File: config.mk
export PLATFORM = asap7
export DESIGN_NAME = approx_mac_sequencer
export DESIGN_NICKNAME = d
export VERILOG_FILES = /design/src/rtl/approx_mac_sequencer.sv
export SDC_FILE = /design/constraint.sdc
export NUM_CORES = 1
export LEC_CHECK = 0
export BUFFER_PORTS_ARGS = -buffer_cell BUFx2_ASAP7_75t_R
export CAP_MARGIN = 20
export CORE_ASPECT_RATIO = 1.75
export CORE_MARGIN = 1.5
export CORE_UTILIZATION = 45
export CORNER = BC
export DETAILED_ROUTE_END_ITERATION = 10
export PLACE_DENSITY = 0.7
export SLEW_MARGIN = 10
export SYNTH_ARGS = -nofsm -noshare
export SYNTH_HDL_FRONTEND = slang
export SYNTH_SLANG_ARGS = --single-unit
File: constraint.sdc
# times in ps, capacitances in fF
create_clock -name clk -period 260 [get_ports clk]
set_input_delay 13 -clock clk [delete_from_list [all_inputs] [get_ports clk]]
set_output_delay 13 -clock clk [all_outputs]
set_load 1 [all_outputs]
File: src/rtl/approx_mac_sequencer.sv
// Dot-product sequencer around one external 8x8 approximate multiplier.
// Streams LEN operand pairs, registers each product, accumulates, and returns one sum per job.
module approx_mac_sequencer #(
  parameter int LEN   = 25,
  parameter int ACC_W = 24
) (
  input  logic             clk,
  input  logic             rst,
  input  logic             start,
  input  logic             in_valid,
  output logic             in_ready,
  input  logic [7:0]       in_x,
  input  logic [7:0]       in_y,
  output logic [7:0]       mul_x,
  output logic [7:0]       mul_y,
  input  logic [15:0]      mul_z,
  output logic             out_valid,
  input  logic             out_ready,
  output logic [ACC_W-1:0] out_acc,
  output logic             busy
);

  localparam int CNT_W = (LEN > 1) ? $clog2(LEN + 1) : 1;

  typedef enum logic [1:0] {S_IDLE, S_RUN, S_DRAIN, S_DONE} state_t;

  state_t           r_state;
  logic [CNT_W-1:0] r_cnt;
  logic             r_in_ready;
  logic             r_out_valid;
  logic             r_busy;
  logic [15:0]      r_prod_p1;
  logic             r_vld_p1;
  logic [ACC_W-1:0] r_acc_p2;
  logic             w_beat;
  logic             w_last;
  logic             w_clear;

  function automatic logic [ACC_W-1:0] acc_add(input logic [ACC_W-1:0] a,
                                               input logic [15:0] p);
    return a + ACC_W'(p);
  endfunction

  assign w_beat  = in_valid & r_in_ready;
  assign w_last  = (r_cnt == CNT_W'(LEN - 1));
  assign w_clear = (r_state == S_IDLE) & start;

  // in_ready is a registered copy of "state is RUN", so the multiplier operands are gated by it
  assign mul_x     = r_in_ready ? in_x : 8'd0;
  assign mul_y     = r_in_ready ? in_y : 8'd0;
  assign in_ready  = r_in_ready;
  assign out_valid = r_out_valid;
  assign out_acc   = r_out_valid ? r_acc_p2 : '0;
  assign busy      = r_busy;

  always_ff @(posedge clk or posedge rst) begin
    if (rst) begin
      r_state     <= S_IDLE;
      r_cnt       <= '0;
      r_in_ready  <= 1'b0;
      r_out_valid <= 1'b0;
      r_busy      <= 1'b0;
      r_prod_p1   <= '0;
      r_vld_p1    <= 1'b0;
    end else begin
      case (r_state)
        S_IDLE: begin
          r_vld_p1 <= 1'b0;
          if (start) begin
            r_state    <= S_RUN;
            r_cnt      <= '0;
            r_in_ready <= 1'b1;
            r_busy     <= 1'b1;
          end
        end
        S_RUN: begin
          // stage p0 -> p1: capture multiplier product on each accepted beat
          r_vld_p1 <= w_beat;
          if (w_beat) begin
            r_prod_p1 <= mul_z;
            r_cnt     <= r_cnt + 1'b1;
            if (w_last) begin
              r_state    <= S_DRAIN;
              r_in_ready <= 1'b0;
            end
          end
        end
        S_DRAIN: begin
          r_vld_p1    <= 1'b0;
          r_state     <= S_DONE;
          r_out_valid <= 1'b1;
        end
        S_DONE: begin
          r_vld_p1 <= 1'b0;
          if (out_ready) begin
            r_state     <= S_IDLE;
            r_out_valid <= 1'b0;
            r_busy      <= 1'b0;
          end
        end
        default: begin
          r_state     <= S_IDLE;
          r_in_ready  <= 1'b0;
          r_out_valid <= 1'b0;
          r_busy      <= 1'b0;
          r_vld_p1    <= 1'b0;
        end
      endcase
    end
  end

  // stage p1 -> p2: accumulate every registered product, whatever the state
  always_ff @(posedge clk or posedge rst) begin
    if (rst) begin
      r_acc_p2 <= '0;
    end else if (w_clear) begin
      r_acc_p2 <= '0;
    end else if (r_vld_p1) begin
      r_acc_p2 <= acc_add(r_acc_p2, r_prod_p1);
    end
  end

endmodule

Word level (Yosys, flattened, before mapping)
Cells that the tools add are included.
{ "word_totals": {"regBits": 51, "output_inout_bits": 43, "input_bits": 37} }
{ "classes": {"bitwise_logic": 2, "reduce_logical": 12, "add_sub_neg": 2, "mux": 21, "n_eq_ne": 8} }
{ "op_table": {"columns": ["operator", "n"], "rows": [
  ["$mux W24", 3],
  ["$add A24 B16 Y24", 1],
  ["$mux W8", 2],
  ["$mux W5", 2],
  ["$pmux W5 S2", 1],
  ["$mux W2", 4],
  ["$ne A2 B2 Y1 const B", 4],
  ["$pmux W1 S2", 4],
  ["$pmux W2 S4", 1],
  ["$reduce_and A4 Y1", 2],
  ["$reduce_bool A2 Y1", 4],
  ["$reduce_and A3 Y1", 2],
  ["$add A5 B1 Y5 const B", 1],
  ["$eq A5 B5 Y1 const B", 1],
  ["$eq A2 B2 Y1 const B", 2],
  ["$mux W1", 4],
  ["$reduce_and A2 Y1", 2],
  ["$reduce_or A3 Y1", 1],
  ["$and A1 B1 Y1", 2],
  ["$eq A2 B1 Y1 const B", 1],
  ["$logic_not A2 Y1", 1]
]} }

Longest topological paths before layout
Gate-level depths: netlist of the first run.
{ "depth": {"word_depth": 4, "depth_mapped": 8, "mapped_depth_nobuf": 8} }

Worst setup path after synthesis of the first run
OpenSTA, ideal clock, no wires.
{ "synth_timing": {"path_kind": "reg2reg", "from": "register r_acc_p2[14]", "to": "register r_acc_p2[19]", "setup_slack_ps": 3.3, "stages_incl_launch_ff": 7, "t_arrival_ps": 250.7, "setup_ps": 5.9, "required_ps": 254.1, "synth_period_minus_slack_ps": 256.7, "cell_sequence": "DFFASRHQNx1 XNOR2x2 OR4x1 OR4x2 OR5x1 OA211x2 OA211x2"} }
{ "synth_via": {"elab_chain_cells": 3} }
{ "synth_lines": {"columns": ["element", "line", "text"], "rows": [
  ["start, declared", "34", "logic [ACC_W-1:0] r_acc_p2;"],
  ["start signal, assigned", "119", "r_acc_p2 <= acc_add(r_acc_p2, r_prod_p1);"],
  ["$add A24 B16 Y24", "41", "return a + ACC_W'(p);"],
  ["$mux W24", "118", "end else if (r_vld_p1) begin"],
  ["$mux W24", "116", "end else if (w_clear) begin"]
]} }
Every way passes these cells. The select of a mux whose other input is x is not followed.
A chain may end at the register's enable or synchronous reset.

Worst setup path in the final report of the first run
{ "layout_timing": {"from": "register r_acc_p2[1]", "to": "register r_acc_p2[16]"} }
The elaborated chain is that of the path after synthesis.

==> results of run 1 <==
area by class of cell:
type                       instances  area, um^2
fill                             778        58.8
clock inverter                     2       0.146
tie                               51        2.23
timing repair buffer             153        11.7
inverter                          33        1.44
clock buffer                       6       0.583
multi-input combinational        366        39.5
sequential                        51        19.3
tap                              114        3.32
registers in the layout, summed over array words and instances, names as in the netlist:
name,count
busy,1
in_ready,1
out_valid,1
r_acc_p2,24
r_cnt,5
r_prod_p1,16
r_state,2
r_vld_p1,1
per-layer routing:
layer  track usage  wire, um  up-vias
M5          0.0319       101        0
M2           0.136       417     2725
M1               -         -     1980
M4          0.0145        93       80
M7               0         0        -
M6               0         0        0
M3           0.203       863      273
worst max-delay path: stages, from the launching register on:
cell                     delay, ps
DFFASRHQNx1_ASAP7_75t_R         52
INVx1_ASAP7_75t_R               17
FAx1_ASAP7_75t_R                28
MAJx2_ASAP7_75t_R               24
OR4x1_ASAP7_75t_R               24
AO211x2_ASAP7_75t_R             30
AO21x1_ASAP7_75t_R              21
AND5x1_ASAP7_75t_R              31
OR3x1_ASAP7_75t_R               12
final timing paths:
kind | slack, ps | startpoint | to | cells after the start
worst max-delay path | 8 | r_acc_p2[1] | r_acc_p2[16] | 8
worst min-delay path | -3 | rst | out_valid | 3
worst max register to register | 8 | r_acc_p2[1] | r_acc_p2[16] | 8
worst min register to register | 47 | in_ready | in_ready | 2
max in group asynchronous | 221 | rst | r_cnt[4] | 3
min in group clk | 4 | mul_z[0] | r_prod_p1[0] | 4
stage by stage:
step / hold WS, ps / util
after CTS: 3.07 / 0.571
after floorplan: 17.9 / -
final: -3.32 / 0.571
after global routing: 2.45 / 0.571
after detailed placement: 29.5 / 0.547
after global placement: 29.4 / 0.547
cells in the mapped netlist, types with 2 or more instances:
library cell	number	share of area
OR4x1_ASAP7_75t_R	16	0.026
AO21x1_ASAP7_75t_R	33	0.046
MAJx2_ASAP7_75t_R	6	0.012
AND4x1_ASAP7_75t_R	9	0.015
INVx1_ASAP7_75t_R	33	0.023
AO221x1_ASAP7_75t_R	3	0.0069
OA211x2_ASAP7_75t_R	15	0.028
OR2x2_ASAP7_75t_R	28	0.039
NAND2x1_ASAP7_75t_R	30	0.042
OR3x1_ASAP7_75t_R	24	0.033
BUFx6f_ASAP7_75t_R	2	0.0046
AND3x1_ASAP7_75t_R	15	0.021
AND2x2_ASAP7_75t_R	36	0.050
OAI22x1_ASAP7_75t_R	2	0.0046
AO31x2_ASAP7_75t_R	2	0.0074
OA22x2_ASAP7_75t_R	2	0.0046
XOR2x2_ASAP7_75t_R	5	0.013
BUFx2_ASAP7_75t_R	28	0.032
OR4x2_ASAP7_75t_R	2	0.0037
XNOR2x2_ASAP7_75t_R	17	0.043
AND5x1_ASAP7_75t_R	3	0.0055
OAI21x1_ASAP7_75t_R	16	0.030
AO211x2_ASAP7_75t_R	8	0.030
NOR2x1_ASAP7_75t_R	35	0.048
AOI21x1_ASAP7_75t_R	10	0.018
OR5x1_ASAP7_75t_R	3	0.0055
AOI211x1_ASAP7_75t_R	5	0.014
BUFx3_ASAP7_75t_R	5	0.0069
OA21x2_ASAP7_75t_R	26	0.042
XNOR2x1_ASAP7_75t_R	3	0.0083
DFFASRHQNx1_ASAP7_75t_R	51	0.31
AOI22x1_ASAP7_75t_R	3	0.0069
NAND3x1_ASAP7_75t_R	2	0.0051
kinds of logic after synthesis:
logic type      share of synthesized area
simple gates                        0.300
compound gates                      0.247
buf+inv                            0.0667
flops                               0.306
xor+xnor                           0.0642
fa+ha+maj                          0.0157
other cells                      0.000693
cells in the final DEF, fill, tap and decap left out, drive strengths merged, types with 5 or more instances in the layout:
cell type | Yosys | final
AND3 | 15 | 15
OA211 | 15 | 15
AO21 | 33 | 33
DFFASRHQN | 51 | 51
AND4 | 9 | 9
XOR2 | 5 | 5
AOI21 | 10 | 10
INV | 33 | 35
TIEHI | 1 | 51
NOR2 | 35 | 35
AOI211 | 5 | 5
MAJ | 6 | 6
OA21 | 26 | 26
XNOR2 | 20 | 20
OR4 | 18 | 18
OAI21 | 16 | 16
AO211 | 8 | 8
OR3 | 25 | 25
BUF | 35 | 159
AND2 | 36 | 36
OR2 | 29 | 29
NAND2 | 30 | 30
power by group through the flow:
stage,sequential [uW],clock [uW],combinational (uW)
5_1_grt,693,164,2380
6_report,680,153,2290
3_5_place_dp,690,0,2280
2_1_floorplan,652,0,1940
3_3_place_gp,688,0,2250
4_1_cts,681,158,2290
==> run metrics, run 1 <==
status finished, violations left; failing checks negative hold slack; ratio of final minimum period to clock period 0.969; post-CTS resize count 0; total number of yosys warnings 1; hold buffer count at CTS 35; post-detailed-placement half-perimeter wirelength 1.20 mm; Cell Count Post-Placement 733; nets 699; maximum clock skew at final layout 2.98 ps; remaining global-route overflow 0; clock sink total 51; count of input and output buffers 79; number of H-tree levels 2; ant diodes 0; Cell Pwr Density 39,900 nW/um^2; number of max-cap violations 0; switch share 0.444; Area growth syn-to-layout 24.1%; reported net switching power 1390 uW; Peak Freq 3970 MHz; Crit Path Category reg2reg; initial standard-cell utilization of the core 0.460; sum of negative setup slack 0 ps; Final Max Tran Viols 0; first-pass GRT wire length 2.33 mm; final hold viol count 17; clock transition time at the flip-flop clock pins of the worst setup and hold paths 22 ps; WP data arrival 284 ps; TritonCTS clock tree built; post-synthesis sequential element count 51; cell area after placement 75.0 um^2; fraction of layout instances using a drive strength above 1 0.471; Slew headroom 0.553; IO Count 80; internal cell power 1740 uW; detailed-route vias per instance 6.52; full die area 223 um^2; portion of total power attributed to sequential cells 0.217; share of synthesized area occupied by flip-flops and latches 0.306; Mapped Avg Cell Area 0.130 um^2; source-to-sink clock delay at the later pin of the worst-skew pair 44 ps; most instantiated flip-flop cell in the synthesis netlist DFFASRHQNx1_ASAP7_75t_R; number of vias in the routed layout 5,058; worst setup slack after layout 7.95 ps; total clock buffers created by CTS 5; root buffer cell BUFx4_ASAP7_75t_R; endpoint class of the critical path flip-flop; post-layout total power 3130 uW; hold crit path type in2async; summed instance area of the synthesized netlist 63.1 um^2; wire length per cell 1.90 um; post-route insts no fill 776; transition time at the pin with the least slew margin 143 ps; post-route cell area 78.3 um^2; drt first pass iters 3; detailed router's first-iteration violation count 92; DRC violation count after routing 0; clock share of power 0.049; chip height 18.7 um; time the worst path needs with I/O delays and setup 252 ps; post-placement worst setup slack 12.3 ps; RSZ-0062 raised after global routing no; pin count of the biggest net entering global routing 52; synthesized instance count 486; peak supply drop 8.51 mV; total global-route track usage 0.0810; count of different cell masters after synthesis 41; Comb pwr share 0.734; aggregate routed wire length 1.48 mm; Post-CTS Setup Bufs 0; async set or reset register ratio after synthesis 1.00; routability congestion estimate 0.596; placement row count 57; type of origin of the critical path flip-flop; largest driver fanout on the critical path 5; deepest clock path buffer count 2; floorplan core area 137 um^2; Setup violations, final 0; DIE WIDTH 12.0 um; leakage dissipation 0.0447 uW; via count of the first global-routing pass 5,099; required time of the worst setup path 292 ps; count of antenna-violating nets left after detailed routing 0; final hold slack -3.32 ps
Note: power is estimated with default switching activity, not from simulation.
==> run 2, diff against run 1 <==
- PLACE_DENSITY: 0.7 -> 0.66
- RECOVER_POWER: default -> 100
==> run metrics, run 2 (synthesis gave the netlist of run 1 again) <==
status finished, final reports clean; count of antenna-violating nets left after detailed routing 0 (unchanged); hold buffer count at CTS 35 (unchanged); leakage dissipation 0.0443 uW (-0.79%); Hold Path Origin mul_z[11]; post-layout total power 3150 uW (+0.85%); M4 demand-to-capacity share in global routing 0.0132 (-0.00129); nets 696 (-0.43%); count of cells along the worst register-to-register path 8 (unchanged); root buffer cell BUFx4_ASAP7_75t_R; transition time at the pin with the least slew margin 176 ps (+32.5 ps); TritonCTS clock tree built; Cell Pwr Density 40,400 nW/um^2 (+1.1%); DIE WIDTH 12.0 um (unchanged); count of input and output buffers 79 (unchanged); post-detailed-placement half-perimeter wirelength 1.22 mm (+1.9%); max reg flops 24 (unchanged); busiest layer in global routing M3; clock sink total 51 (unchanged); Area growth syn-to-layout 23.7%; Comb pwr share 0.720 (-0.014); critical path startpoint r_acc_p2[1]; first-pass GRT wire length 2.44 mm (+4.8%); type of origin of the critical path flip-flop; DRC violation count after routing 0 (unchanged); Cell Count Post-Placement 730 (-0.41%); post-route insts no fill 773 (-0.39%); hold crit path type in2reg; hold endpoint r_prod_p1[11]; pin count of the biggest net entering global routing 52 (unchanged); family of cells with the greatest summed delay on the critical path compound AO/OA/AOI/OAI gates; via count of the first global-routing pass 5,021 (-1.5%); most common library cell in the layout ignoring fill and taps BUFx2_ASAP7_75t_R; Setup violations, final 0 (unchanged); WP data arrival 297 ps (+13 ps); Most flops, register r_acc_p2; M2 track demand over resource in global routing 0.151 (+0.0148); number of max-cap violations 0 (unchanged); floorplan core area 137 um^2 (unchanged); number of vias in the routed layout 5,179 (+2.4%); clock share of power 0.059 (+0.010); critical path, cell by cell INVx1, FAx1, MAJx2, OR4x1, AO21x1, AO21x1, OA21x2, OR4x1; deepest clock path buffer count 2 (unchanged); source-to-sink clock delay at the later pin of the worst-skew pair 46 ps (+2 ps); number of H-tree levels 2 (unchanged); maximum clock skew at final layout 4.37 ps (+1.38 ps); final hold viol count 0 (-17); switch share 0.446 (+0.00168); fraction of layout instances using a drive strength above 1 0.469 (-0.00241); Crit Path Category reg2reg; detailed-route vias per instance 6.70 (+2.8%); chip height 18.7 um (unchanged); clock transition time at the flip-flop clock pins of the worst setup and hold paths 25 ps (+3 ps); placement row count 57 (unchanged); drt first pass iters 3 (unchanged); sum of negative setup slack 0 ps (unchanged); reported net switching power 1410 uW (+1.2%); endpoint class of the critical path flip-flop; time the worst path needs with I/O delays and setup 255 ps (+3.37 ps); routability congestion estimate 0.557 (-6.5%); ant diodes 0 (unchanged); IO Count 80 (unchanged); WHS Path Cells 4; RSZ-0062 raised after global routing no; maximum single-stage delay on the critical path 52 ps (about the same); Regs by FF count r_acc_p2: 24 flops, r_prod_p1: 16 flops, r_cnt: 5 flops; RR Startpoint r_acc_p2[1]; wire length per cell 2.02 um (+6.3%); fill count 816 (+4.9%); total clock buffers created by CTS 5 (unchanged); most frequent cells in the layout BUFx2_ASAP7_75t_R, DFFASRHQNx1_ASAP7_75t_R, TIEHIx1_ASAP7_75t_R, AND2x2_ASAP7_75t_R, NOR2x1_ASAP7_75t_R; slack of the worst reg-to-reg path 5 ps (-3 ps); multi-input gate area in the final layout 39.5 um^2 (unchanged); total global-route track usage 0.0852 (+0.00417); peak supply drop 10.1 mV (+19%); Global Route M3 Usage 0.210 (+0.00645); largest driver fanout on the critical path 5 (unchanged); r2r endpoint r_acc_p2[14]; remaining global-route overflow 0 (unchanged); Final Max Tran Viols 0 (unchanged); CP Buf/Inv Count 1 (unchanged); initial standard-cell utilization of the core 0.460 (unchanged); Post-CTS Setup Bufs 0 (unchanged); detailed router's first-iteration violation count 129 (+40%); final hold slack 1.86 ps (+5.19 ps); required time of the worst setup path 302 ps (+9 ps); Slew headroom 0.451 (-0.102); portion of total power attributed to sequential cells 0.221 (+0.004); full die area 223 um^2 (unchanged); area of all sequential standard cells 19.3 um^2 (unchanged); internal cell power 1750 uW (+0.55%); slowest cell on the critical path DFFASRHQNx1_ASAP7_75t_R; post-CTS resize count 0 (unchanged); aggregate routed wire length 1.56 mm (+5.9%); Peak Freq 3920 MHz (-1.3%); ratio of final minimum period to clock period 0.982 (+0.0129)
run 2: changes by cell type in the layout (fill, tap and decap cells not counted):
cell,before,now
BUFx12_ASAP7_75t_R,0,1
BUFx2_ASAP7_75t_R,115,123
BUFx3_ASAP7_75t_R,39,27
INVx3_ASAP7_75t_R,2,1
INVx5_ASAP7_75t_R,0,1
run 2: area by class of cell:
type	instances	area share
multi-input combinational	366	0.506
sequential	51	0.247
timing repair buffer	150	0.145
tap	114	0.0426
tie	51	0.0286
inverter	33	0.0185
clock buffer	6	0.00952
clock inverter	2	0.00224
run 2: worst max-delay path by stage:
stage / endpoint / slack (ps) / cells past startpoint
6_report: r_acc_p2[14] / 5 / 8
3_3_place_gp: r_acc_p2[14] / 15 / 8
3_5_place_dp: r_acc_p2[14] / 10 / 8
2_1_floorplan: r_acc_p2[19] / 3 / 6
5_1_grt: r_acc_p2[14] / 0.03 / 8
4_1_cts: r_acc_p2[14] / 7 / 8
run 2: power by group through the flow:
stage | Clock [uW] | Sequential, uW | Combinational (uW)
after global placement | 0 | 704 | 2240
after CTS | 187 | 698 | 2280
final | 186 | 697 | 2270
after floorplan | 0 | 652 | 1940
after global routing | 193 | 710 | 2360
after detailed placement | 0 | 708 | 2260
run 2: metal layers:
layer | wire [um] | up-vias
M3 | 916 | 267
M5 | 98 | 0
M4 | 96 | 84
M2 | 452 | 2855
M1 | - | 1973
M6 | 0 | 0
M7 | 0 | -
run 2: worst reg2reg max path, stage by stage, from the launching register on:
cell	delay (ps)
DFFASRHQNx1_ASAP7_75t_R	52
INVx1_ASAP7_75t_R	19
FAx1_ASAP7_75t_R	26
MAJx2_ASAP7_75t_R	27
OR4x1_ASAP7_75t_R	38
AO21x1_ASAP7_75t_R	29
AO21x1_ASAP7_75t_R	24
OA21x2_ASAP7_75t_R	15
OR4x1_ASAP7_75t_R	22
run 2: metrics by stage:
| step | utilization | instance area (um^2) | worst slack, ps |
|---|---|---|---|
| floorplan | - | 65.3 | 3.34 |
| global placement | 0.546 | 74.8 | 14.7 |
| detailed placement | 0.546 | 74.8 | 9.87 |
| CTS | 0.571 | 78.3 | 7.44 |
| global route | 0.570 | 78.1 | 0.0336 |
| finish | 0.570 | 78.1 | 4.58 |
